The PDK used here is ASAP7 with modified .lib files: the timing, capacitance and power values were changed, while the .lef, .gds and wire RC files are unchanged. All results below are for the modified .lib, and differ from what the original PDK gives.

### config.mk
export PLATFORM = asap7
export DESIGN_NAME = micro_sequencer
export DESIGN_NICKNAME = d
export VERILOG_FILES = /design/src/rtl/micro_sequencer.sv
export SDC_FILE = /design/constraint.sdc
export NUM_CORES = 1
export LEC_CHECK = 0
export ABC_AREA = 1
export BUFFER_PORTS_ARGS = -buffer_cell BUFx3_ASAP7_75t_R
export CAP_MARGIN = 20
export CELL_PAD_IN_SITES_DETAIL_PLACEMENT = 1
export CELL_PAD_IN_SITES_GLOBAL_PLACEMENT = 1
export CORE_AREA = 0.5 0.5 10 10.2
export CORNER = TC
export DETAILED_ROUTE_END_ITERATION = 10
export DIE_AREA = 0 0 10.5 10.7
export GPL_TIMING_DRIVEN = 0
export PLACE_DENSITY_LB_ADDON = 0.1
export SETUP_SLACK_MARGIN = 10.0
export SLEW_MARGIN = 20
export SYNTH_ARGS = -nofsm -noshare
export SYNTH_HDL_FRONTEND = slang
export SYNTH_SLANG_ARGS = --single-unit
export TC_NLDM_LIB_FILES = /design/modified/asap7sc7p5t_AO_RVT_TT_nldm_211120.lib /design/modified/asap7sc7p5t_INVBUF_RVT_TT_nldm_220122.lib /design/modified/asap7sc7p5t_OA_RVT_TT_nldm_211120.lib /design/modified/asap7sc7p5t_SIMPLE_RVT_TT_nldm_211120.lib /design/modified/asap7sc7p5t_SEQ_RVT_TT_nldm_220123.lib
### constraint.sdc
# times in ps, capacitances in fF
create_clock -name clk -period 480 [get_ports clk]
set_clock_uncertainty 5 [all_clocks]
set_input_delay 72 -clock clk [delete_from_list [all_inputs] [get_ports clk]]
set_output_delay 72 -clock clk [all_outputs]
set_load 1 [all_outputs]
### src/rtl/micro_sequencer.sv
// RV32I control unit with a built-in micro-sequencer for the custom UMUL
// (iterative multiply) and MEMC (word-by-word memory copy) instructions.
// Every control output is registered; stall holds PC/IR while a multi-cycle
// op is in flight. Handshake: an instruction is taken on a rising edge when
// instr_valid=1 and stall=0; a memory access completes on a rising edge
// where mem_ready=1, otherwise the sequencer holds its outputs unchanged.
module micro_sequencer #(
   parameter int WIDTH      = 32,
   parameter int MUL_CYCLES = 4,
   parameter int MAX_COPY   = 16,
   parameter int CNT_W      = $clog2(MAX_COPY + 1)
) (
   input  logic             clk,
   input  logic             rst,
   input  logic [WIDTH-1:0] instr,
   input  logic             instr_valid,
   input  logic             zero,
   input  logic [CNT_W-1:0] copy_len,
   input  logic             mem_ready,
   output logic             reg_write_en,
   output logic             data_write_en,
   output logic             alu_src_1,
   output logic             alu_src_2,
   output logic [3:0]       alu_control,
   output logic [1:0]       result_src,
   output logic [1:0]       pc_src,
   output logic [1:0]       imm_src,
   output logic [2:0]       ls_src,
   output logic             stall,
   output logic             busy,
   output logic [CNT_W-1:0] mc_offset,
   output logic             illegal
);

   localparam int MC_W = (MUL_CYCLES > 1) ? $clog2(MUL_CYCLES) : 1;
   localparam logic [CNT_W-1:0] MAX_LEN = CNT_W'(MAX_COPY);

   localparam logic [3:0] ALU_AND  = 4'b0000;
   localparam logic [3:0] ALU_OR   = 4'b0001;
   localparam logic [3:0] ALU_ADD  = 4'b0010;
   localparam logic [3:0] ALU_XOR  = 4'b0011;
   localparam logic [3:0] ALU_SLL  = 4'b0100;
   localparam logic [3:0] ALU_SRL  = 4'b0101;
   localparam logic [3:0] ALU_SUB  = 4'b0110;
   localparam logic [3:0] ALU_SRA  = 4'b0111;
   localparam logic [3:0] ALU_SLT  = 4'b1000;
   localparam logic [3:0] ALU_SLTU = 4'b1001;
   localparam logic [3:0] ALU_UMUL = 4'b1010;

   localparam logic [2:0] LS_WORD = 3'b010;

   typedef enum logic [1:0] {IDLE, MUL, COPY_RD, COPY_WR} state_t;

   state_t           state, state_n;
   logic [MC_W-1:0]  cnt, cnt_n;
   logic [CNT_W-1:0] idx, idx_n;
   logic [CNT_W-1:0] len, len_n;
   logic [CNT_W-1:0] len_clamp;

   logic [6:0] opcode;
   logic [2:0] f3;
   logic [6:0] f7;

   // decoded fields for single-cycle instructions
   logic       d_rwe, d_dwe, d_a1, d_a2, d_branch;
   logic [3:0] d_alu;
   logic [1:0] d_rs, d_pc, d_imm;
   logic [2:0] d_ls;
   logic       d_illegal, d_umul, d_memc;

   // next values of the registered outputs
   logic             rwe_n, dwe_n, a1_n, a2_n, stall_n, busy_n, illegal_n;
   logic [3:0]       alu_n;
   logic [1:0]       rs_n, pc_n, imm_n;
   logic [2:0]       ls_n;
   logic [CNT_W-1:0] off_n;

   assign opcode    = instr[6:0];
   assign f3        = instr[14:12];
   assign f7        = instr[31:25];
   assign len_clamp = (copy_len > MAX_LEN) ? MAX_LEN : copy_len;

   // alt selects SUB/SRA (funct7 bit 5) where the encoding allows it
   function automatic logic [3:0] alu_sel(input logic [2:0] fn3, input logic alt);
      case (fn3)
         3'b000:  return alt ? ALU_SUB : ALU_ADD;
         3'b001:  return ALU_SLL;
         3'b010:  return ALU_SLT;
         3'b011:  return ALU_SLTU;
         3'b100:  return ALU_XOR;
         3'b101:  return alt ? ALU_SRA : ALU_SRL;
         3'b110:  return ALU_OR;
         default: return ALU_AND;
      endcase
   endfunction

   // instruction decode into a single-cycle control word plus classification
   always_comb begin
      d_rwe = 1'b0; d_dwe = 1'b0; d_a1 = 1'b0; d_a2 = 1'b0; d_branch = 1'b0;
      d_alu = 4'b0000; d_rs = 2'b00; d_pc = 2'b00; d_imm = 2'b00; d_ls = 3'b000;
      d_illegal = 1'b0; d_umul = 1'b0; d_memc = 1'b0;
      case (opcode)
         7'b0110011: begin // R-type ALU
            d_rwe = 1'b1;
            d_alu = alu_sel(f3, f7[5]);
            if (!(f7 == 7'b0000000 ||
                  (f7 == 7'b0100000 && (f3 == 3'b000 || f3 == 3'b101))))
               d_illegal = 1'b1;
         end
         7'b0010011: begin // I-type ALU; only SRAI may use funct7 bit 5
            d_rwe = 1'b1;
            d_a2  = 1'b1;
            d_alu = alu_sel(f3, (f3 == 3'b101) && f7[5]);
            if ((f3 == 3'b001 && f7 != 7'b0000000) ||
                (f3 == 3'b101 && f7 != 7'b0000000 && f7 != 7'b0100000))
               d_illegal = 1'b1;
         end
         7'b0000011: begin // loads
            d_rwe = 1'b1; d_a2 = 1'b1; d_alu = ALU_ADD; d_rs = 2'b01; d_ls = f3;
            if (f3 == 3'b011 || f3 == 3'b110 || f3 == 3'b111) d_illegal = 1'b1;
         end
         7'b0100011: begin // stores
            d_dwe = 1'b1; d_a2 = 1'b1; d_alu = ALU_ADD; d_imm = 2'b01; d_ls = f3;
            if (f3[2] || f3 == 3'b011) d_illegal = 1'b1;
         end
         7'b1100011: begin // branches; zero comes from the ALU compare
            d_branch = 1'b1; d_alu = ALU_SUB; d_imm = 2'b10;
            if (f3 == 3'b010 || f3 == 3'b011) d_illegal = 1'b1;
         end
         7'b1101111: begin // JAL: target = PC + J-imm (extender tells J from U by instr[3])
            d_rwe = 1'b1; d_a1 = 1'b1; d_a2 = 1'b1; d_alu = ALU_ADD;
            d_rs = 2'b10; d_pc = 2'b01; d_imm = 2'b11;
         end
         7'b1100111: begin // JALR
            d_rwe = 1'b1; d_a2 = 1'b1; d_alu = ALU_ADD; d_rs = 2'b10; d_pc = 2'b10;
            if (f3 != 3'b000) d_illegal = 1'b1;
         end
         7'b0110111: begin // LUI
            d_rwe = 1'b1; d_a2 = 1'b1; d_alu = ALU_ADD; d_imm = 2'b11;
         end
         7'b0010111: begin // AUIPC
            d_rwe = 1'b1; d_a1 = 1'b1; d_a2 = 1'b1; d_alu = ALU_ADD; d_imm = 2'b11;
         end
         7'b0110000: begin // UMUL
            if (f3 == 3'b000 && f7 == 7'b0000000) d_umul = 1'b1;
            else d_illegal = 1'b1;
         end
         7'b0000000: begin // MEMC
            if (f3 == 3'b000) d_memc = 1'b1;
            else d_illegal = 1'b1;
         end
         7'b0001111: begin // FENCE: nothing to order here, issue a NOP
         end
         7'b1110011: begin // only ECALL/EBREAK; both issue a NOP
            if (instr[31:7] != 25'h0000000 && instr[31:7] != 25'h0002000)
               d_illegal = 1'b1;
         end
         default: d_illegal = 1'b1;
      endcase
   end

   // next state and next registered control word
   always_comb begin
      state_n = state; cnt_n = cnt; idx_n = idx; len_n = len;
      rwe_n = 1'b0; dwe_n = 1'b0; a1_n = 1'b0; a2_n = 1'b0;
      alu_n = 4'b0000; rs_n = 2'b00; pc_n = 2'b00; imm_n = 2'b00; ls_n = 3'b000;
      stall_n = 1'b0; busy_n = 1'b0; illegal_n = 1'b0; off_n = '0;
      case (state)
         IDLE: begin
            if (instr_valid) begin
               if (d_illegal) begin
                  illegal_n = 1'b1;
               end else if (d_umul) begin
                  alu_n = ALU_UMUL;
                  if (MUL_CYCLES > 1) begin
                     state_n = MUL;
                     cnt_n   = MC_W'(MUL_CYCLES - 1);
                     stall_n = 1'b1;
                     busy_n  = 1'b1;
                  end else begin
                     rwe_n = 1'b1;
                  end
               end else if (d_memc) begin
                  // a zero-length copy falls through as a NOP
                  if (len_clamp != '0) begin
                     state_n = COPY_RD;
                     idx_n   = '0;
                     len_n   = len_clamp;
                     rs_n    = 2'b01;
                     ls_n    = LS_WORD;
                     stall_n = 1'b1;
                     busy_n  = 1'b1;
                  end
               end else begin
                  rwe_n = d_rwe; dwe_n = d_dwe; a1_n = d_a1; a2_n = d_a2;
                  alu_n = d_alu; rs_n = d_rs; imm_n = d_imm; ls_n = d_ls;
                  pc_n  = d_branch ? (zero ? 2'b01 : 2'b00) : d_pc;
               end
            end
         end
         MUL: begin
            alu_n = ALU_UMUL;
            if (cnt == MC_W'(1)) begin
               state_n = IDLE;
               rwe_n   = 1'b1;
            end else begin
               cnt_n   = cnt - MC_W'(1);
               stall_n = 1'b1;
               busy_n  = 1'b1;
            end
         end
         COPY_RD: begin
            rs_n = 2'b01; ls_n = LS_WORD; off_n = idx;
            stall_n = 1'b1; busy_n = 1'b1;
            if (mem_ready) begin
               state_n = COPY_WR;
               dwe_n   = 1'b1;
            end
         end
         COPY_WR: begin
            if (!mem_ready) begin
               dwe_n = 1'b1; rs_n = 2'b01; ls_n = LS_WORD; off_n = idx;
               stall_n = 1'b1; busy_n = 1'b1;
            end else if ({1'b0, idx} + 1'b1 == {1'b0, len}) begin
               state_n = IDLE;
            end else begin
               state_n = COPY_RD;
               idx_n   = idx + 1'b1;
               rs_n = 2'b01; ls_n = LS_WORD; off_n = idx + 1'b1;
               stall_n = 1'b1; busy_n = 1'b1;
            end
         end
         default: state_n = IDLE;
      endcase
   end

   // state and output registers; reset aborts any op in flight
   always_ff @(posedge clk or posedge rst) begin
      if (rst) begin
         state <= IDLE; cnt <= '0; idx <= '0; len <= '0;
         reg_write_en <= 1'b0; data_write_en <= 1'b0;
         alu_src_1 <= 1'b0; alu_src_2 <= 1'b0; alu_control <= 4'b0000;
         result_src <= 2'b00; pc_src <= 2'b00; imm_src <= 2'b00; ls_src <= 3'b000;
         stall <= 1'b0; busy <= 1'b0; mc_offset <= '0; illegal <= 1'b0;
      end else begin
         state <= state_n; cnt <= cnt_n; idx <= idx_n; len <= len_n;
         reg_write_en <= rwe_n; data_write_en <= dwe_n;
         alu_src_1 <= a1_n; alu_src_2 <= a2_n; alu_control <= alu_n;
         result_src <= rs_n; pc_src <= pc_n; imm_src <= imm_n; ls_src <= ls_n;
         stall <= stall_n; busy <= busy_n; mc_offset <= off_n; illegal <= illegal_n;
      end
   end

endmodule
### asap7_excerpts/config.mk
# Some lines of asap7/config.mk
# A value set with ?= is a default, which the design's own settings replace.
export DONT_USE_CELLS          = *x1p*_ASAP7* *xp*_ASAP7*
export DONT_USE_CELLS          += SDF* ICG*
export IO_PLACER_H             ?= M4
export IO_PLACER_V             ?= M5
export MIN_ROUTING_LAYER       ?= M2
export MIN_CLK_ROUTING_LAYER   ?= M4
export MAX_ROUTING_LAYER       ?= M7
### asap7_excerpts/tech.lef
# Some lines of asap7/lef/asap7_tech_1x_201209.lef
LAYER M2
  TYPE ROUTING ;
  DIRECTION HORIZONTAL ;
  WIDTH 0.018 ;
  PITCH 0.045 0.036 ;
END M2
LAYER M3
  TYPE ROUTING ;
  DIRECTION VERTICAL ;
  PITCH 0.036 ;
  WIDTH 0.018 ;
END M3
LAYER M4
  TYPE ROUTING ;
  DIRECTION HORIZONTAL ;
  PITCH 0.048 ;
  WIDTH 0.024 ;
END M4
LAYER M5
  TYPE ROUTING ;
  DIRECTION VERTICAL ;
  PITCH 0.048 ;
  WIDTH 0.024 ;
END M5
LAYER M6
  TYPE ROUTING ;
  DIRECTION HORIZONTAL ;
  PITCH 0.064 ;
  WIDTH 0.032 ;
END M6
LAYER M7
  TYPE ROUTING ;
  DIRECTION VERTICAL ;
  PITCH 0.064 ;
  WIDTH 0.032 ;
  TYPE ROUTING ;
  DIRECTION VERTICAL ;
END M7
# Some lines of asap7/lef/asap7sc7p5t_28_R_1x_220121a.lef
SITE asap7sc7p5t
  CLASS CORE ;
  SIZE 0.054 BY 0.270 ;
END asap7sc7p5t
### asap7_excerpts/setRC.tcl
# Some lines of asap7/setRC.tcl
# kohm/um and fF/um, for estimates until the routed wires are extracted.
set_layer_rc -layer M2 -resistance 4.62311E-02 -capacitance 1.84542E-01
set_layer_rc -layer M3 -resistance 3.63251E-02 -capacitance 1.53955E-01
set_layer_rc -layer M4 -resistance 2.03083E-02 -capacitance 1.89434E-01
set_layer_rc -layer M5 -resistance 1.93005E-02 -capacitance 1.71593E-01
set_layer_rc -layer M6 -resistance 1.18619E-02 -capacitance 1.76146E-01
set_layer_rc -layer M7 -resistance 1.25311E-02 -capacitance 1.47030E-01
set_wire_rc -signal -resistance 3.23151E-02 -capacitance 1.73323E-01
set_wire_rc -clock -resistance 5.13971E-02 -capacitance 1.44549E-01
### asap7_excerpts/modified/cells.lib
/* modified .lib: these are not the original PDK's values */
/* An excerpt, not the whole library; the values are the modified ones that the flow read. Cells:
   for some kinds of gate, the type with the most instances after synthesis of the first run. Some
   cells of the worst setup path after synthesis of the first run are included. Some of that path's
   arcs have their delay table, with only the index points near the path's slews and loads. Further
   tables are examples, with their first few index points only. Units and nominal conditions, the
   same in each file, are given once. Other cells, attributes and tables are omitted. */
/* /design/modified/asap7sc7p5t_AO_RVT_TT_nldm_211120.lib (modified) */
library (asap7sc7p5t_AO_RVT_TT_nldm_211120) {
  delay_model : table_lookup;
  capacitive_load_unit (1,ff);
  leakage_power_unit : "1pW";
  time_unit : "1ps";
  voltage_unit : "1V";
  nom_voltage : 0.7;
  lu_table_template (delay_template_7x7_x1) {
    variable_1 : input_net_transition;
    variable_2 : total_output_net_capacitance;
  }
  cell (AOI21x1_ASAP7_75t_R) {
    area : 0.11664;
    leakage_power () {
      value : 57.1316;
    }
    pin (Y) {
      direction : output;
      function : "(!A1 * !B) + (!A2 * !B)";
      timing () {
        related_pin : "A1";
        timing_sense : negative_unate;
        timing_type : combinational;
        cell_rise (delay_template_7x7_x1) {
          index_1 ("5, 10");
          index_2 ("0.36, 0.72");
          values ( \
            "7.56607, 8.98102", \
            "8.72096, 10.1225" \
          );
        }
      }
    }
    pin (A1) {
      direction : input;
      capacitance : 1.01239;
    }
    pin (A2) {
      direction : input;
      capacitance : 0.876593;
    }
    pin (B) {
      direction : input;
      capacitance : 1.03228;
    }
  }
}
/* /design/modified/asap7sc7p5t_INVBUF_RVT_TT_nldm_220122.lib (modified) */
library (asap7sc7p5t_INVBUF_RVT_TT_nldm_211120) {
  lu_table_template (delay_template_7x7_x1) {
    variable_1 : input_net_transition;
    variable_2 : total_output_net_capacitance;
  }
  power_lut_template (power_template_7x7_x1) {
    variable_1 : input_transition_time;
    variable_2 : total_output_net_capacitance;
  }
  cell (BUFx6f_ASAP7_75t_R) {
    area : 0.1458;
    leakage_power () {
      value : 225.1;
    }
    pin (Y) {
      direction : output;
      function : "A";
      timing () {
        related_pin : "A";
        timing_sense : positive_unate;
        timing_type : combinational;
        cell_rise (delay_template_7x7_x1) {
          index_1 ("5, 10, 20");
          index_2 ("5.76, 11.52");
          values ( \
            "18.8214, 23.4992", \
            "20.72, 25.4045", \
            "24.3454, 29.0104" \
          );
        }
      }
    }
    pin (A) {
      direction : input;
      capacitance : 1.07055;
    }
  }
  cell (INVx1_ASAP7_75t_R) {
    area : 0.04374;
    leakage_power () {
      value : 41.9502;
    }
    pin (Y) {
      direction : output;
      function : "!A";
      timing () {
        related_pin : "A";
        timing_sense : negative_unate;
        timing_type : combinational;
        cell_rise (delay_template_7x7_x1) {
          index_1 ("5, 10, 20");
          index_2 ("0.72, 1.44, 2.88");
          values ( \
            "7.80508, 11.1206, 17.6003", \
            "9.83028, 13.126, 19.5636", \
            "13.1003, 17.2535, 23.916" \
          );
        }
      }
      internal_power () {
        related_pin : "A";
        rise_power (power_template_7x7_x1) {
          index_1 ("5, 10");
          index_2 ("0.72, 1.44, 2.88");
          values ( \
            "0.141028, 0.144718, 0.147211", \
            "0.134835, 0.138316, 0.139382" \
          );
        }
      }
    }
    pin (A) {
      direction : input;
      capacitance : 0.551736;
    }
  }
}
/* /design/modified/asap7sc7p5t_OA_RVT_TT_nldm_211120.lib (modified) */
library (asap7sc7p5t_OA_RVT_TT_nldm_211120) {
  lu_table_template (delay_template_7x7_x1) {
    variable_1 : input_net_transition;
    variable_2 : total_output_net_capacitance;
  }
  cell (OAI21x1_ASAP7_75t_R) {
    area : 0.11664;
    leakage_power () {
      value : 75.6459;
    }
    pin (Y) {
      direction : output;
      function : "(!A1 * !A2) + (!B)";
      timing () {
        related_pin : "A2";
        timing_sense : negative_unate;
        timing_type : combinational;
        cell_fall (delay_template_7x7_x1) {
          index_1 ("20, 40");
          index_2 ("0.72, 1.44, 2.88");
          values ( \
            "12.0086, 14.5779, 19.2806", \
            "15.1871, 18.2908, 23.7335" \
          );
        }
      }
    }
    pin (A1) {
      direction : input;
      capacitance : 0.978912;
    }
    pin (A2) {
      direction : input;
      capacitance : 0.838197;
    }
    pin (B) {
      direction : input;
      capacitance : 1.10061;
    }
  }
}
/* /design/modified/asap7sc7p5t_SIMPLE_RVT_TT_nldm_211120.lib (modified) */
library (asap7sc7p5t_SIMPLE_RVT_TT_nldm_211120) {
  lu_table_template (delay_template_7x7_x1) {
    variable_1 : input_net_transition;
    variable_2 : total_output_net_capacitance;
  }
  power_lut_template (power_template_7x7_x1) {
    variable_1 : input_transition_time;
    variable_2 : total_output_net_capacitance;
  }
  cell (AND3x1_ASAP7_75t_R) {
    area : 0.08748;
    leakage_power () {
      value : 56.4256;
    }
    pin (Y) {
      direction : output;
      function : "(A * B * C)";
      timing () {
        related_pin : "A";
        timing_sense : positive_unate;
        timing_type : combinational;
        cell_rise (delay_template_7x7_x1) {
          index_1 ("5, 10");
          index_2 ("0.72, 1.44");
          values ( \
            "20.1509, 23.6308", \
            "21.3431, 24.8664" \
          );
        }
      }
      internal_power () {
        related_pin : "C";
        rise_power (power_template_7x7_x1) {
          index_1 ("5, 10, 20");
          index_2 ("0.72, 1.44, 2.88");
          values ( \
            "0.105765, 0.110378, 0.115337", \
            "0.102287, 0.106689, 0.111678", \
            "0.0971594, 0.101153, 0.103631" \
          );
        }
      }
    }
    pin (A) {
      direction : input;
      capacitance : 0.60155;
    }
    pin (B) {
      direction : input;
      capacitance : 0.564075;
    }
    pin (C) {
      direction : input;
      capacitance : 0.563336;
    }
  }
  cell (NAND2x1_ASAP7_75t_R) {
    area : 0.08748;
    leakage_power () {
      value : 35.5818;
    }
    pin (Y) {
      direction : output;
      function : "(!A) + (!B)";
    }
    pin (A) {
      direction : input;
      capacitance : 0.901067;
    }
    pin (B) {
      direction : input;
      capacitance : 0.901201;
    }
  }
  cell (NAND2x2_ASAP7_75t_R) {
    area : 0.1458;
    pin (Y) {
      direction : output;
      function : "(!A) + (!B)";
      timing () {
        related_pin : "B";
        timing_sense : negative_unate;
        timing_type : combinational;
        cell_fall (delay_template_7x7_x1) {
          index_1 ("10, 20, 40");
          index_2 ("1.44, 2.88");
          values ( \
            "10.1846, 12.8771", \
            "12.751, 16.3278", \
            "16.0414, 20.9915" \
          );
        }
      }
    }
    pin (A) {
      direction : input;
      capacitance : 1.74907;
    }
    pin (B) {
      direction : input;
      capacitance : 1.85596;
    }
  }
  cell (NOR2x1_ASAP7_75t_R) {
    area : 0.08748;
    leakage_power () {
      value : 45.9552;
    }
    pin (Y) {
      direction : output;
      function : "(!A * !B)";
      timing () {
        related_pin : "B";
        timing_sense : negative_unate;
        timing_type : combinational;
        cell_rise (delay_template_7x7_x1) {
          index_1 ("20, 40, 80");
          index_2 ("0.72, 1.44, 2.88");
          values ( \
            "15.1018, 19.465, 26.5963", \
            "19.281, 25.1091, 34.2685", \
            "24.4774, 32.4203, 44.65" \
          );
        }
      }
    }
    pin (A) {
      direction : input;
      capacitance : 1.04141;
    }
    pin (B) {
      direction : input;
      capacitance : 1.05787;
    }
  }
  cell (OR3x1_ASAP7_75t_R) {
    area : 0.08748;
    leakage_power () {
      value : 45.4418;
    }
    pin (Y) {
      direction : output;
      function : "(A) + (B) + (C)";
    }
    pin (A) {
      direction : input;
      capacitance : 0.591509;
    }
    pin (B) {
      direction : input;
      capacitance : 0.553062;
    }
    pin (C) {
      direction : input;
      capacitance : 0.553348;
    }
  }
  cell (OR4x2_ASAP7_75t_R) {
    area : 0.11664;
    pin (Y) {
      direction : output;
      function : "(A) + (B) + (C) + (D)";
      timing () {
        related_pin : "C";
        timing_sense : positive_unate;
        timing_type : combinational;
        cell_fall (delay_template_7x7_x1) {
          index_1 ("20, 40, 80");
          index_2 ("2.88, 5.76, 11.52");
          values ( \
            "50.9713, 58.1698, 69.8061", \
            "54.707, 61.8884, 73.5368", \
            "61.5935, 68.9278, 80.6656" \
          );
        }
      }
    }
    pin (A) {
      direction : input;
      capacitance : 0.594252;
    }
    pin (B) {
      direction : input;
      capacitance : 0.551577;
    }
    pin (C) {
      direction : input;
      capacitance : 0.548324;
    }
    pin (D) {
      direction : input;
      capacitance : 0.565738;
    }
  }
  cell (TIEHIx1_ASAP7_75t_R) {
    area : 0.04374;
    leakage_power () {
      value : 0.429648;
    }
    pin (H) {
      direction : output;
      function : "1";
    }
  }
  cell (XOR2x1_ASAP7_75t_R) {
    area : 0.17496;
    leakage_power () {
      value : 99.7905;
    }
    pin (Y) {
      direction : output;
      function : "(A * !B) + (!A * B)";
      timing () {
        related_pin : "A";
        timing_sense : positive_unate;
        timing_type : combinational;
        when : "!B";
        cell_rise (delay_template_7x7_x1) {
          index_1 ("5, 10");
          index_2 ("0.72, 1.44");
          values ( \
            "23.8934, 28.2758", \
            "26.2702, 30.5667" \
          );
        }
      }
    }
    pin (A) {
      direction : input;
      capacitance : 1.70128;
    }
    pin (B) {
      direction : input;
      capacitance : 1.70529;
    }
  }
}
/* /design/modified/asap7sc7p5t_SEQ_RVT_TT_nldm_220123.lib (modified) */
library (asap7sc7p5t_SEQ_RVT_TT_nldm_220123) {
  lu_table_template (delay_template_7x7) {
    variable_1 : input_net_transition;
    variable_2 : total_output_net_capacitance;
  }
  power_lut_template (passive_power_template_7x1) {
    variable_1 : input_transition_time;
  }
  cell (DFFASRHQNx1_ASAP7_75t_R) {
    area : 0.37908;
    leakage_power () {
      value : 236.615;
    }
    pin (QN) {
      direction : output;
      function : "IQN";
      timing () {
        related_pin : "CLK";
        timing_sense : non_unate;
        timing_type : rising_edge;
        cell_fall (delay_template_7x7) {
          index_1 ("5, 10");
          index_2 ("2.88, 5.76, 11.52");
          values ( \
            "92.7582, 111.291, 141.119", \
            "95.1447, 113.677, 143.512" \
          );
        }
      }
    }
    pin (CLK) {
      direction : input;
      capacitance : 0.430496;
      internal_power () {
        when : "(!D * !RESETN * !SETN * !QN)";
        rise_power (passive_power_template_7x1) {
          index_1 ("5, 10, 20");
          values ( \
            "0.37916, 0.375033, 0.368104" \
          );
        }
      }
    }
    pin (D) {
      direction : input;
      capacitance : 0.522361;
    }
    pin (RESETN) {
      direction : input;
      capacitance : 0.688005;
    }
    pin (SETN) {
      direction : input;
      capacitance : 1.00389;
    }
    ff (IQN,IQNN) {
      clear : "!SETN";
      clocked_on : "CLK";
      next_state : "!D";
      preset : "!RESETN";
    }
  }
}
Results with the modified .lib:
; After elaboration in Yosys (flattened, before gate mapping)
; Index checks and enable logic that the tools add are counted.
[classes]
add_sub_neg = 3
order_cmp = 1
n_eq_ne = 40
n_mux = 125
bitwise = 2
reduce_logical = 36
[op_table]
columns = op, count
row1 = 2-bit two-way mux, 33
row2 = 4-bit case mux with 7 select lines, 2
row3 = 1-bit two-way mux, 54
row4 = 5-bit two-way mux, 10
row5 = 7-bit by 6-bit equality test with 1-bit output (second input constant), 5
row6 = 7-bit equality test (second input constant), 4
row7 = 25-bit by 14-bit != test with 1-bit output (second input constant), 1
row8 = 25-bit nonzero test, 1
row9 = 2-bit != test (second input constant), 11
row10 = 3-bit two-way mux, 7
row11 = 5-bit case mux with 2 select lines, 2
row12 = 4-bit two-way mux, 4
row13 = 4-bit case mux with 4 select lines, 1
row14 = 7-bit by 5-bit equality test with 1-bit output (second input constant), 2
row15 = 7-bit zero test, 2
row16 = 7-bit OR reduction, 2
row17 = 3-bit equality test (second input constant), 4
row18 = 2-bit case mux with 2 select lines, 3
row19 = 2-bit case mux with 3 select lines, 2
row20 = 1-bit case mux with 10 select lines, 1
row21 = 3-bit case mux with 3 select lines, 1
row22 = 2-bit case mux with 4 select lines, 1
row23 = 4-bit case mux with 2 select lines, 1
row24 = 8-bit AND reduction, 1
row25 = other kinds (32), 52
[word_totals]
regBits = 38
inputBits = 42
out_inout_bits = 25
elab_cells = 223

; Logic depth before layout (Yosys ltp)
; Gate-level depths: netlist of the first run.
[depth]
word_depth = 10
depth_mapped = 10
ltp_nobuf = 10

; Worst setup path after synthesis of the first run
; No wires, ideal clock.
[synth_timing]
path_kind = flip-flop to flip-flop
start = register idx[2]
end = register idx[3]
setup_time_ps = 37.1
t_arrival_ps = 301.0
t_required_ps = 437.9
setup_slack_ps = 136.9
path_stages_with_launch = 9
path_buffers = 1
synth_period_minus_slack_ps = 343.1
path_cell_list = DFFASRHQNx1 -> OR4x2 -> NOR2x1 -> OAI21x1 -> NAND2x1 -> OA21x2 -> BUFx6f -> NAND2x2 -> OAI21x1
[synth_between]
elab_chain_cells = 4
word_cells_on_any_way = 8
cone_classes = add/sub (2) / eq/ne (2) / mux (3) / reduce/logical (1)
[synth_lines]
columns = element, line
row1 = from (decl), 56  ; logic [CNT_W-1:0] idx, idx_n;
row2 = from (signal assigned), 246  ; state <= state_n; cnt <= cnt_n; idx <= idx_n; len <= len_n;
row3 = 5-bit by 1-bit adder with 6-bit output or 5-bit by 1-bit adder with 5-bit output (tied branches), "224, 228"
row4 = 6-bit by 5-bit equality test with 1-bit output or 5-bit two-way mux (tied branches), 224  ; end else if ({1'b0, idx} + 1'b1 == {1'b0, len}) begin
row5 = 2-bit != test (no line) or 5-bit two-way mux (tied branches), n/a
row6 = 8-bit AND reduction (no line) or 5-bit case mux with 2 select lines (tied branches), n/a
; Parallel ways exist; a longest one is shown, timed or not. The select of a mux whose other input is x is not followed.
; A chain may end at the register's enable or synchronous reset.

; Final worst setup path of the first run
[layout_timing]
start = register idx[2]
end = register idx[2]
; Same word-level chain as after synthesis.

; The excerpt's cells in the synthesized netlist of the first run
[synth_cell_usage]
columns = cell_type, count, total_area_um2
row1 = INVx1, 62, 2.712
row2 = DFFASRHQNx1, 38, 14.405
row3 = AND3x1, 33, 2.887
row4 = NOR2x1, 27, 2.362
row5 = OAI21x1, 22, 2.566
row6 = NAND2x1, 22, 1.925
row7 = AOI21x1, 16, 1.866
row8 = OR3x1, 7, 0.612
row9 = BUFx6f, 6, 0.875
row10 = NAND2x2, 6, 0.875
row11 = XOR2x1, 1, 0.175
row12 = OR4x2, 1, 0.117
row13 = TIEHIx1, 1, 0.044
row14 = types not in the excerpt (21), 88, 9.302
row15 = all cells, 330, 40.722

; Worst setup path after synthesis of the first run, arc by arc
; No wires, ideal clock.
[synth_launch]
path_kind = flip-flop to flip-flop
launch_clock_arrival_ps = 0.0
[synth_path_arcs]
columns = cell_type, pins, edges, input_transition_ps, load_cap_fF, cell_delay_ps
row1 = DFFASRHQNx1, CLK to QN, rise to fall, 0.0, 4.13, 98.4
row2 = OR4x2, C to Y, fall to fall, 63.6, 4.20, 62.1
row3 = NOR2x1, B to Y, fall to rise, 26.9, 1.90, 23.9
row4 = OAI21x1, A2 to Y, rise to fall, 35.3, 1.43, 17.4
row5 = NAND2x1, A to Y, fall to rise, 20.2, 1.32, 22.5
row6 = OA21x2, A1 to Y, rise to rise, 25.1, 1.07, 28.5
row7 = BUFx6f, A to Y, rise to rise, 11.8, 9.27, 24.2
row8 = NAND2x2, B to Y, rise to fall, 19.7, 2.20, 14.5
row9 = OAI21x1, B to Y, fall to rise, 16.6, 0.52, 9.4
[synth_path_end]
t_arrival_ps = 301.0
t_required_ps = 437.9
setup_slack_ps = 136.9

Results with the modified .lib:
==> impl_metrics.env, run 1 <==
export IMPL_synthFlopType="DFFASRHQNx1"
export IMPL_coreArea_um2=89.30
export IMPL_crit_fanout=6
export IMPL_grt_max_degree=25
export IMPL_crit_top_cell="OAI21x1"
export IMPL_netlist_area_leader_share_pct=35.37
export IMPL_clkLatencyLatePin_ps=58
export IMPL_hpwlAfterDp_um=678.2
export IMPL_dp_cells=501
export IMPL_drtIter0Drc=43
export IMPL_hold_buffers=0
export IMPL_dr_pass1_iters=3
export IMPL_grt_pass1_vias=2928
export IMPL_grt_pass1_wl_mm=1.342
export IMPL_crit_chain="OR4x2 -> NOR2x1 -> OAI21x1 -> NAND2x1 -> OA21x2 -> BUFx6f -> NAND2x2 -> OAI21x1"
export IMPL_tns_ps=0
export IMPL_rows=35
export IMPL_instances_no_fill=508
export IMPL_cp_slowest_cell="DFFASRHQNx1"
export IMPL_synth_cell_type_count=34
export IMPL_required_ps=510
export IMPL_path_clk_slew_ps=37
export IMPL_cts_root_buf="BUFx2"
export IMPL_grt_ovfl_total=0
export IMPL_cts_resized=0
export IMPL_finalCritPeriodShare_pct=74.13
export IMPL_io_buffers=63
export IMPL_postSynth_asyncResetShare_pct=100.0
export IMPL_dieArea_um2=112.4
export IMPL_num_antenna_cells=0
export IMPL_htreeDepth=2
export IMPL_cts_sinks=38
export IMPL_ios=67
export IMPL_setup_violations=0
export IMPL_drive_gt1_share_pct=32.42
export IMPL_syn2layout_area_growth_pct=25.24
export IMPL_syn_area_per_cell_um2=0.1234
export IMPL_synth_commonest_cells="62 x INVx1, 38 x DFFASRHQNx1, 33 x AND3x1, 27 x NOR2x1, 23 x AND2x2"
export IMPL_cp_end_kind="flip-flop"
export IMPL_remaining_drc_errors=0
export IMPL_slew_headroom_pct=75.02
export IMPL_die_height_um=10.70
export IMPL_synthCells=330
export IMPL_endpoint="idx[2]"
export IMPL_ys_ff_latch=38
export IMPL_postRouteAntennaNets=0
export IMPL_yosysSeqAreaShare_pct=35.37
export IMPL_r2r_end="idx[2]"
export IMPL_timing_reg2reg_setup_slack_ps=124
export IMPL_finalHoldViolCount=0
export IMPL_critPathMaxStageDelay_ps=117
export IMPL_drv_slew=0
export IMPL_synthesis_area_um2=40.72
export IMPL_clockBufferDepth=2
export IMPL_cts_tree="done"
export IMPL_avgViaCountPerCell=5.929
export IMPL_critical_path_class="flip-flop to flip-flop"
export IMPL_vias=3012
export IMPL_die_w_um=10.50
export IMPL_drt_total_wl_um=778
export IMPL_drv_cap=0
export IMPL_wl_per_cell_um=1.531
export IMPL_synth_top_area_cell="DFFASRHQNx1"
export IMPL_worstSetupStartpoint="idx[2]"
export IMPL_yosys_cell_count_top_type="INVx1"
export IMPL_power_density_nw_per_um2=5410
export IMPL_nets=480
export IMPL_fillers=732
export IMPL_synthTopCellsByArea="DFFASRHQNx1 35%, AND3x1 7.1%, INVx1 6.7%"
export IMPL_min_delay_path_class="primary input to asynchronous set/reset pin"
export IMPL_cp_arrival_ps=386
export IMPL_postCtsSetupRepairBufs=0
export IMPL_cts_buffers=5
export IMPL_ys_warn_count=1
export IMPL_fin_crit_ps=355.8
export IMPL_fmax_mhz=2811
export IMPL_reg2reg_depth=8
export IMPL_worstSetupStartpointType="flip-flop"
export IMPL_leakage_uw=0.02519
export IMPL_rsz0062_at_grt="false"
export IMPL_grt_use_total_pct=9.237
export IMPL_status="complete, no violations"
export IMPL_tightest_slew_ps=79.92
export IMPL_gp_congestion=0.5450
export IMPL_floorplan_initialDensity_pct=45.60
export IMPL_p_total_uw=275.9
export IMPL_reg2reg_from="idx[2]"
export IMPL_peakVddDrop_mv=2.651
[registers in the layout, summed over array words and instances (netlist names), 2 cells and up]
signal       flops
idx              5
state            2
len              5
pc_src           2
result_src       2
imm_src          2
mc_offset        5
cnt              2
ls_src           3
alu_control      4
[worst min path at each step]
| stage | start | to | slack (ps) | depth (start not counted) |
|---|---|---|---|---|
| 5_1_grt | rst | mc_offset[0] | 0.4 | 2 |
| 6_report | rst | len[2] | 4 | 2 |
| 2_1_floorplan | instr[12] | ls_src[0] | 65 | 1 |
| 3_3_place_gp | len[4] | len[4] | 70 | 1 |
| 4_1_cts | rst | mc_offset[0] | 3 | 2 |
| 3_5_place_dp | len[4] | len[4] | 71 | 1 |
[cells in the final DEF (no fill, tap or decap), types with 2 or more instances in the layout]
master       synthesis  final
AND2x4               4      4
TIEHIx1              1     38
DFFASRHQNx1         38     38
AND3x1              33     33
AND4x1               2      2
NAND2x1             22     22
AND3x2               2      2
INVx1               62     61
NAND2x2              6      6
NAND3x1              2      2
AND4x2               2      2
INVx2                5      6
OA21x2               6      6
BUFx3                0     63
AND2x2              23     23
AO21x1              15     15
NOR2x2               6      6
BUFx2                4      9
AOI211x1             2      2
AOI22x1              6      6
AO22x1               2      2
OAI21x1             22     22
BUFx10               0      2
NOR2x1              27     27
BUFx6f               6      6
AOI21x1             16     16
OR3x1                7      7
[worst max-delay path: cells and delay by family, from the launching register on]
family	cells	cell delay, ps
flops	1	117
simple gates	4	129
buf+inv	1	25
compound gates	3	57
[per-stage QoR]
step	setup slack, ps	hold WS, ps	area (µm²)	utilization (%)
2_1_floorplan	136.9	64.53	42.34	-
3_3_place_gp	121.1	69.95	49.89	55.87
3_5_place_dp	120.3	71.20	50.23	56.24
4_1_cts	122.8	2.870	51.00	57.11
5_1_grt	109.4	0.4410	51.00	57.11
6_report	124.2	4.120	51.00	57.11
[layer usage]
layer	track usage [%]	wire length [µm]
M7	0	0
M6	0	0
M5	2.404	19
M4	2.491	55
M3	18.50	385
M2	21.69	317
[report_power, final]
part	total [µW]	switching (µW)	leakage, µW	internal, µW
logic	97.4	41.3	0.0198	56.0
clock network	72.4	28.1	0.000525	44.2
registers	106	4.12	0.00484	102
[cell families after synthesis]
logic type      count (synthesis)  synth area share (%)
compound gates                 70                 19.62
buf+inv                        79                 10.63
simple gates                  140                 33.44
other cells                     1                0.1074
xor+xnor                        2                0.8235
flops                          38                 35.37
[area by class of cell]
type	instances	area (µm²)	area share [%]
clock buffer	7	0.7727	1.515
inverter	69	3.178	6.232
sequential	38	14.41	28.24
tap	70	2.041	4.002
timing repair buffer	64	5.832	11.44
tie	38	1.662	3.259
buffer	10	1.166	2.287
multi-input combinational	212	21.94	43.02
Power figures use the tool's default switching activity.
==> run 2, diff against run 1 <==
--- a/config.mk
+++ b/config.mk
@@ -10,10 +10,10 @@
 export CAP_MARGIN = 20
 export CELL_PAD_IN_SITES_DETAIL_PLACEMENT = 1
 export CELL_PAD_IN_SITES_GLOBAL_PLACEMENT = 1
-export CORE_AREA = 0.5 0.5 10 10.2
+export CORE_AREA = 0.5 0.5 10.4 10.6
 export CORNER = TC
 export DETAILED_ROUTE_END_ITERATION = 10
-export DIE_AREA = 0 0 10.5 10.7
+export DIE_AREA = 0 0 10.9 11.1
 export GPL_TIMING_DRIVEN = 0
 export PLACE_DENSITY_LB_ADDON = 0.1
 export SETUP_SLACK_MARGIN = 10.0
==> constraint.sdc (replaced) <==
# times in ps, capacitances in fF
create_clock -name clk -period 330 [get_ports clk]
set_clock_uncertainty 5 [all_clocks]
set_input_delay 49.5 -clock clk [delete_from_list [all_inputs] [get_ports clk]]
set_output_delay 49.5 -clock clk [all_outputs]
set_load 1 [all_outputs]
Results with the modified .lib:
==> run 2 against run 1 <==
Total power increased by 54%; die area increased by 7.7%; first-iteration DRC count increased by 44%; sequential share of layout area decreased by 1.1 points; count of clock-buffer cells in the layout increased by 1; combinational power increased by 81%; critical path depth increased by 1; global-route usage decreased by 0.67 points; the run now ends with negative setup slack unresolved; worst setup slack got worse by 140 ps; utilization decreased by 3.0 points; final cell count increased by 5.1%.
==> impl_metrics.env, run 2 (synthesized netlist as in run 1, its figures left out) <==
export IMPL_dp_cells=505
export IMPL_vias=3081
export IMPL_finalHoldViolCount=0
export IMPL_placed_cell_area_um2=50.34
export IMPL_post_place_ws_ps=-26.76
export IMPL_cts_buffers=5
export IMPL_clkLatencyLatePin_ps=58
export IMPL_fin_crit_ps=344.3
export IMPL_io_buffers=63
export IMPL_peakVddDrop_mv=4.252
export IMPL_wl_per_cell_um=1.493
export IMPL_avgViaCountPerCell=5.770
export IMPL_drv_cap=0
export IMPL_dr_pass1_iters=4
export IMPL_cts_sinks=38
export IMPL_postRouteAntennaNets=0
export IMPL_fillers=756
export IMPL_fin_ws_ps=-14.26
export IMPL_dieArea_um2=121.0
export IMPL_finalCritPeriodShare_pct=104.3
export IMPL_grt_use_total_pct=8.571
export IMPL_status="complete, but fails checks"
export IMPL_crit_fanout=7
export IMPL_gp_congestion=0.5159
export IMPL_p_total_uw=426.3
export IMPL_fmax_mhz=2905
export IMPL_cp_arrival_ps=376
export IMPL_post_route_cell_area_um2=53.13
export IMPL_nets=501
export IMPL_timing_reg2reg_setup_slack_ps=-14
export IMPL_violations="negative setup slack"
export IMPL_grt_ovfl_total=0
export IMPL_worstSetupStartpointType="flip-flop"
export IMPL_cp_end_kind="flip-flop"
export IMPL_min_delay_path_class="primary input to flip-flop"
export IMPL_hpwlAfterDp_um=666.5
export IMPL_die_w_um=10.90
export IMPL_grt_max_degree=23
export IMPL_tightest_slew_ps=89.09
export IMPL_final_cell_mix="74 x BUFx3, 60 x INVx1, 38 x DFFASRHQNx1, 38 x TIEHIx1, 33 x AND3x1"
export IMPL_ios=67
export IMPL_floorplan_initialDensity_pct=41.48
export IMPL_cts_root_buf="BUFx2"
export IMPL_cts_tree="done"
export IMPL_syn2layout_area_growth_pct=30.47
export IMPL_grt_pass1_wl_mm=1.351
export IMPL_drtIter0Drc=62
export IMPL_rows=37
export IMPL_required_ps=361
export IMPL_htreeDepth=2
export IMPL_drt_total_wl_um=797
export IMPL_final_common_cell="BUFx3"
export IMPL_reg_largest_list="idx x5, len x5, mc_offset x5"
export IMPL_leakage_uw=0.02683
export IMPL_slew_headroom_pct=72.16
export IMPL_grt_pass1_vias=3020
export IMPL_power_density_nw_per_um2=8023
export IMPL_drive_gt1_share_pct=36.30
export IMPL_coreArea_um2=98.18
export IMPL_rsz0062_at_grt="true"
export IMPL_remaining_drc_errors=0
export IMPL_clockBufferDepth=2
export IMPL_die_height_um=11.10
export IMPL_setup_violations=13
export IMPL_num_antenna_cells=0
export IMPL_drv_slew=0
export IMPL_tns_ps=-147.3
export IMPL_critical_path_class="flip-flop to flip-flop"
export IMPL_path_clk_slew_ps=36
export IMPL_instances_no_fill=534
[run 2: power breakdown]
group | internal [µW] | switching [µW]
Combinational | 108 | 67.8
Clock | 57.5 | 41.2
Sequential | 148 | 3.73
[run 2: layer usage]
metal / track usage, % / up-vias / wire [µm]
M7: 0 / - / 0
M2: 19.80 / 1656 / 331
M5: 2.393 / 0 / 22
M3: 16.96 / 126 / 388
M4: 2.730 / 32 / 54
M1: - / 1267 / -
M6: 0 / 0 / 0
[run 2: area by class of cell]
cell class | count | area, µm² | area share [%]
Buffer | 10 | 1.181 | 2.223
Clock buffer | 8 | 0.7582 | 1.427
Multi-Input combinational cell | 212 | 22.12 | 41.63
Tie cell | 38 | 1.662 | 3.128
Inverter | 69 | 3.193 | 6.010
Timing Repair Buffer | 85 | 7.655 | 14.41
Tap cell | 74 | 2.158 | 4.061
Sequential cell | 38 | 14.41 | 27.11
[run 2: metrics by stage]
step	utilization [%]	hold WS (ps)
after detailed placement	51.28	55.51
after floorplan	-	42.03
final	54.11	8.870
after global routing	54.11	5.273
after global placement	50.94	62.20
after CTS	53.37	0.6945
[run 2: worst max-delay path, cell delays in order (launching register included)]
cell and delay (ps):
DFFASRHQNx1 90, BUFx6f 31, OR4x2 55, BUFx6f 26, AND3x1 15, OAI21x1 19, OA21x2 29, BUFx6f 24
NAND2x2 15, OAI21x1 10
[run 2: timing repair]
action                                  in CTS  in global routing
endpoints found under the hold margin       23                 16
endpoints found under the setup margin      15                 16
hold buffers                                 8                  1
resized for setup                            2                  3
setup buffers                                6                  7
pin swaps                                    7                 12
[run 2: final timing paths]
kind / start / end / cells past startpoint
max in group asynchronous: rst / state[1] / 5
min in group asynchronous: rst / idx[0] / 4
worst max-delay path: idx[1] / mc_offset[4] / 9
worst max register to register: idx[1] / mc_offset[4] / 9
worst min-delay path: copy_len[1] / len[1] / 4
worst min register to register: len[4] / len[4] / 1
==> run 3, diff against run 2 <==
--- a/config.mk
+++ b/config.mk
@@ -8,14 +8,12 @@
 export ABC_AREA = 1
 export BUFFER_PORTS_ARGS = -buffer_cell BUFx3_ASAP7_75t_R
 export CAP_MARGIN = 20
-export CELL_PAD_IN_SITES_DETAIL_PLACEMENT = 1
-export CELL_PAD_IN_SITES_GLOBAL_PLACEMENT = 1
-export CORE_AREA = 0.5 0.5 10.4 10.6
+export CORE_AREA = 0.5 0.5 7.6 11.3
 export CORNER = TC
 export DETAILED_ROUTE_END_ITERATION = 10
-export DIE_AREA = 0 0 10.9 11.1
+export DIE_AREA = 0 0 8.1 11.8
 export GPL_TIMING_DRIVEN = 0
-export PLACE_DENSITY_LB_ADDON = 0.1
+export PLACE_DENSITY = 0.81
 export SETUP_SLACK_MARGIN = 10.0
 export SLEW_MARGIN = 20
 export SYNTH_ARGS = -nofsm -noshare
==> constraint.sdc (replaced) <==
# times in ps, capacitances in fF
create_clock -name clk -period 390 [get_ports clk]
set_clock_uncertainty 5 [all_clocks]
set_input_delay 58.5 -clock clk [delete_from_list [all_inputs] [get_ports clk]]
set_output_delay 58.5 -clock clk [all_outputs]
set_load 1 [all_outputs]
Results with the modified .lib:
==> run 3 against run 2 <==
Via count down 4.3%; worst hold slack worse by 1.3 ps; combinational power fell by 31%; the flow now finishes without violations; total power is 20% lower; critical endpoint is now mc_offset[3]; fmax down 6.5%; count of clock-buffer cells in the layout down 1; non-clock buffer count shrank 14; sequential power is 14% lower; highest routed layer unchanged.
==> impl_metrics.env, run 3 (synthesized netlist as in run 1, its figures left out) <==
export IMPL_path_buf_inv=1
export IMPL_pwr_share_seq_pct=38.4
export IMPL_worstSetupStartpointType="flip-flop"
export IMPL_cp_end_kind="flip-flop"
export IMPL_cts_buffers=5
export IMPL_syn2layout_area_growth_pct=27.07
export IMPL_r2r_end="mc_offset[3]"
export IMPL_cts_root_buf="BUFx2"
export IMPL_clockBufferDepth=2
export IMPL_nets=487
export IMPL_path_clk_slew_ps=34
export IMPL_tns_ps=0
export IMPL_fin_ws_ps=21.75
export IMPL_coreArea_um2=73.92
export IMPL_finalHoldViolCount=0
export IMPL_rsz0062_at_grt="false"
export IMPL_io_buffers=63
export IMPL_slew_headroom_pct=74.44
export IMPL_wl_m2_um=227
export IMPL_ios=67
export IMPL_cp_slowest_cell="DFFASRHQNx1"
export IMPL_remaining_drc_errors=0
export IMPL_grt_pass1_wl_mm=1.227
export IMPL_reg2reg_depth=8
export IMPL_htreeDepth=2
export IMPL_reg2reg_from="idx[2]"
export IMPL_swShare_pct=26.55
export IMPL_dieArea_um2=95.58
export IMPL_tightest_slew_ps=81.78
export IMPL_leakage_uw=0.02546
export IMPL_vias=2947
export IMPL_intPower_uw=250.4
export IMPL_peakVddDrop_mv=2.106
export IMPL_postRouteAntennaNets=0
export IMPL_die_w_um=8.100
export IMPL_cts_sinks=38
export IMPL_final_common_cell="BUFx3"
export IMPL_netSwitchingPower_uw=90.55
export IMPL_setup_violations=0
export IMPL_grt_use_total_pct=10.19
export IMPL_gp_congestion=0.5367
export IMPL_wl_per_cell_um=1.409
export IMPL_pwr_share_comb_pct=35.9
export IMPL_drt_total_wl_um=737
export IMPL_wl_m3_um=433
export IMPL_required_ps=415
export IMPL_timing_reg2reg_setup_slack_ps=22
export IMPL_hpwlAfterDp_um=627
export IMPL_die_height_um=11.80
export IMPL_crit_chain="OR4x2 -> NOR2x1 -> OAI21x1 -> NAND2x1 -> OA21x2 -> BUFx6f -> NAND2x2 -> OAI21x1"
export IMPL_grt_pass1_vias=2898
export IMPL_critPathMaxStageDelay_ps=119
export IMPL_cts_resized=0
export IMPL_min_delay_path_class="primary input to asynchronous set/reset pin"
export IMPL_critical_path_class="flip-flop to flip-flop"
export IMPL_clkLatencyLatePin_ps=56
export IMPL_rows=39
export IMPL_num_antenna_cells=0
export IMPL_dr_pass1_iters=2
export IMPL_drv_slew=0
export IMPL_clockPowerShare_pct=25.8
export IMPL_cp_arrival_ps=393
export IMPL_cts_tree="done"
export IMPL_drive_gt1_share_pct=33.48
export IMPL_grt_max_degree=26
export IMPL_post_place_ws_ps=28.83
export IMPL_fin_crit_ps=368.2
export IMPL_drv_cap=0
export IMPL_power_density_nw_per_um2=6590
export IMPL_avgViaCountPerCell=5.635
export IMPL_finalCritPeriodShare_pct=94.42
export IMPL_status="complete, no violations"
export IMPL_crit_fanout=6
export IMPL_fmax_mhz=2716
export IMPL_cp_top_family="simple AND/OR/NAND/NOR gates"
export IMPL_crit_top_cell="OAI21x1"
export IMPL_postCtsSetupRepairBufs=0
export IMPL_hold_buffers=6
export IMPL_final_cell_mix="63 x BUFx3, 61 x INVx1, 38 x DFFASRHQNx1, 38 x TIEHIx1, 33 x AND3x1"
export IMPL_grt_ovfl_total=0
export IMPL_drtIter0Drc=60
export IMPL_m4_length_um=48
export IMPL_floorplan_initialDensity_pct=55.09
export IMPL_reg_largest_list="idx x5, len x5, mc_offset x5"
-- run 3: cell count changes in the layout (fill, tap and decap cells not counted), sizes merged --
cell,delta
BUF,-15
-- run 3: power by group through the flow --
stage                     logic [µW]  registers [µW]  clock network, µW
after global placement           117             135                  0
after CTS                        122             131               88.5
after detailed placement         120             135                  0
after global routing             127             131               92.8
after floorplan                 85.0             134                  0
final                            122             131               87.8
-- run 3: final cells by class --
class                      instances  area (µm²)
fill                             418       22.18
multi-input combinational        212       21.94
sequential                        38       14.41
timing repair buffer              71       6.342
inverter                          69       3.178
tap                               78       2.274
tie                               38       1.662
buffer                            10       1.166
clock buffer                       7      0.7727
-- run 3: tightest hold or removal path, cell delays in order --
cell	delay, ps
BUFx2	16
BUFx3	18
INVx2	29
-- run 3: per-stage QoR --
| step | instances | hold WS [ps] | power, µW | instance area (µm²) | util, % |
|---|---|---|---|---|---|
| finish | 523 | 7.592 | 341.0 | 51.74 | 70.00 |
| global route | 523 | 2.301 | 350.9 | 51.74 | 70.00 |
| CTS | 522 | 3.658 | 341.5 | 51.67 | 69.90 |
| detailed placement | 509 | 60.30 | 255.2 | 50.46 | 68.26 |
| global placement | 508 | 69.07 | 252.1 | 50.13 | 67.81 |
| floorplan | 367 | 51.03 | 219.4 | 42.34 | - |
-- run 3: worst max path at each step --
stage | from | endpoint | cells after the start
after floorplan | idx[2] | idx[3] | 8
after global placement | idx[2] | mc_offset[0] | 8
after detailed placement | idx[2] | mc_offset[0] | 8
after CTS | idx[2] | mc_offset[4] | 8
after global routing | idx[2] | mc_offset[4] | 8
final | idx[2] | mc_offset[3] | 8
-- run 3: per-layer routing --
layer | vias to the layer above | track usage (%) | part of all wire [%]
M6 | 0 | 0 | 0
M3 | 156 | 25.00 | 59
M4 | 28 | 2.318 | 6.5
M5 | 0 | 3.998 | 3.7
M7 | - | 0 | 0
M1 | 1239 | - | -
M2 | 1524 | 17.77 | 31
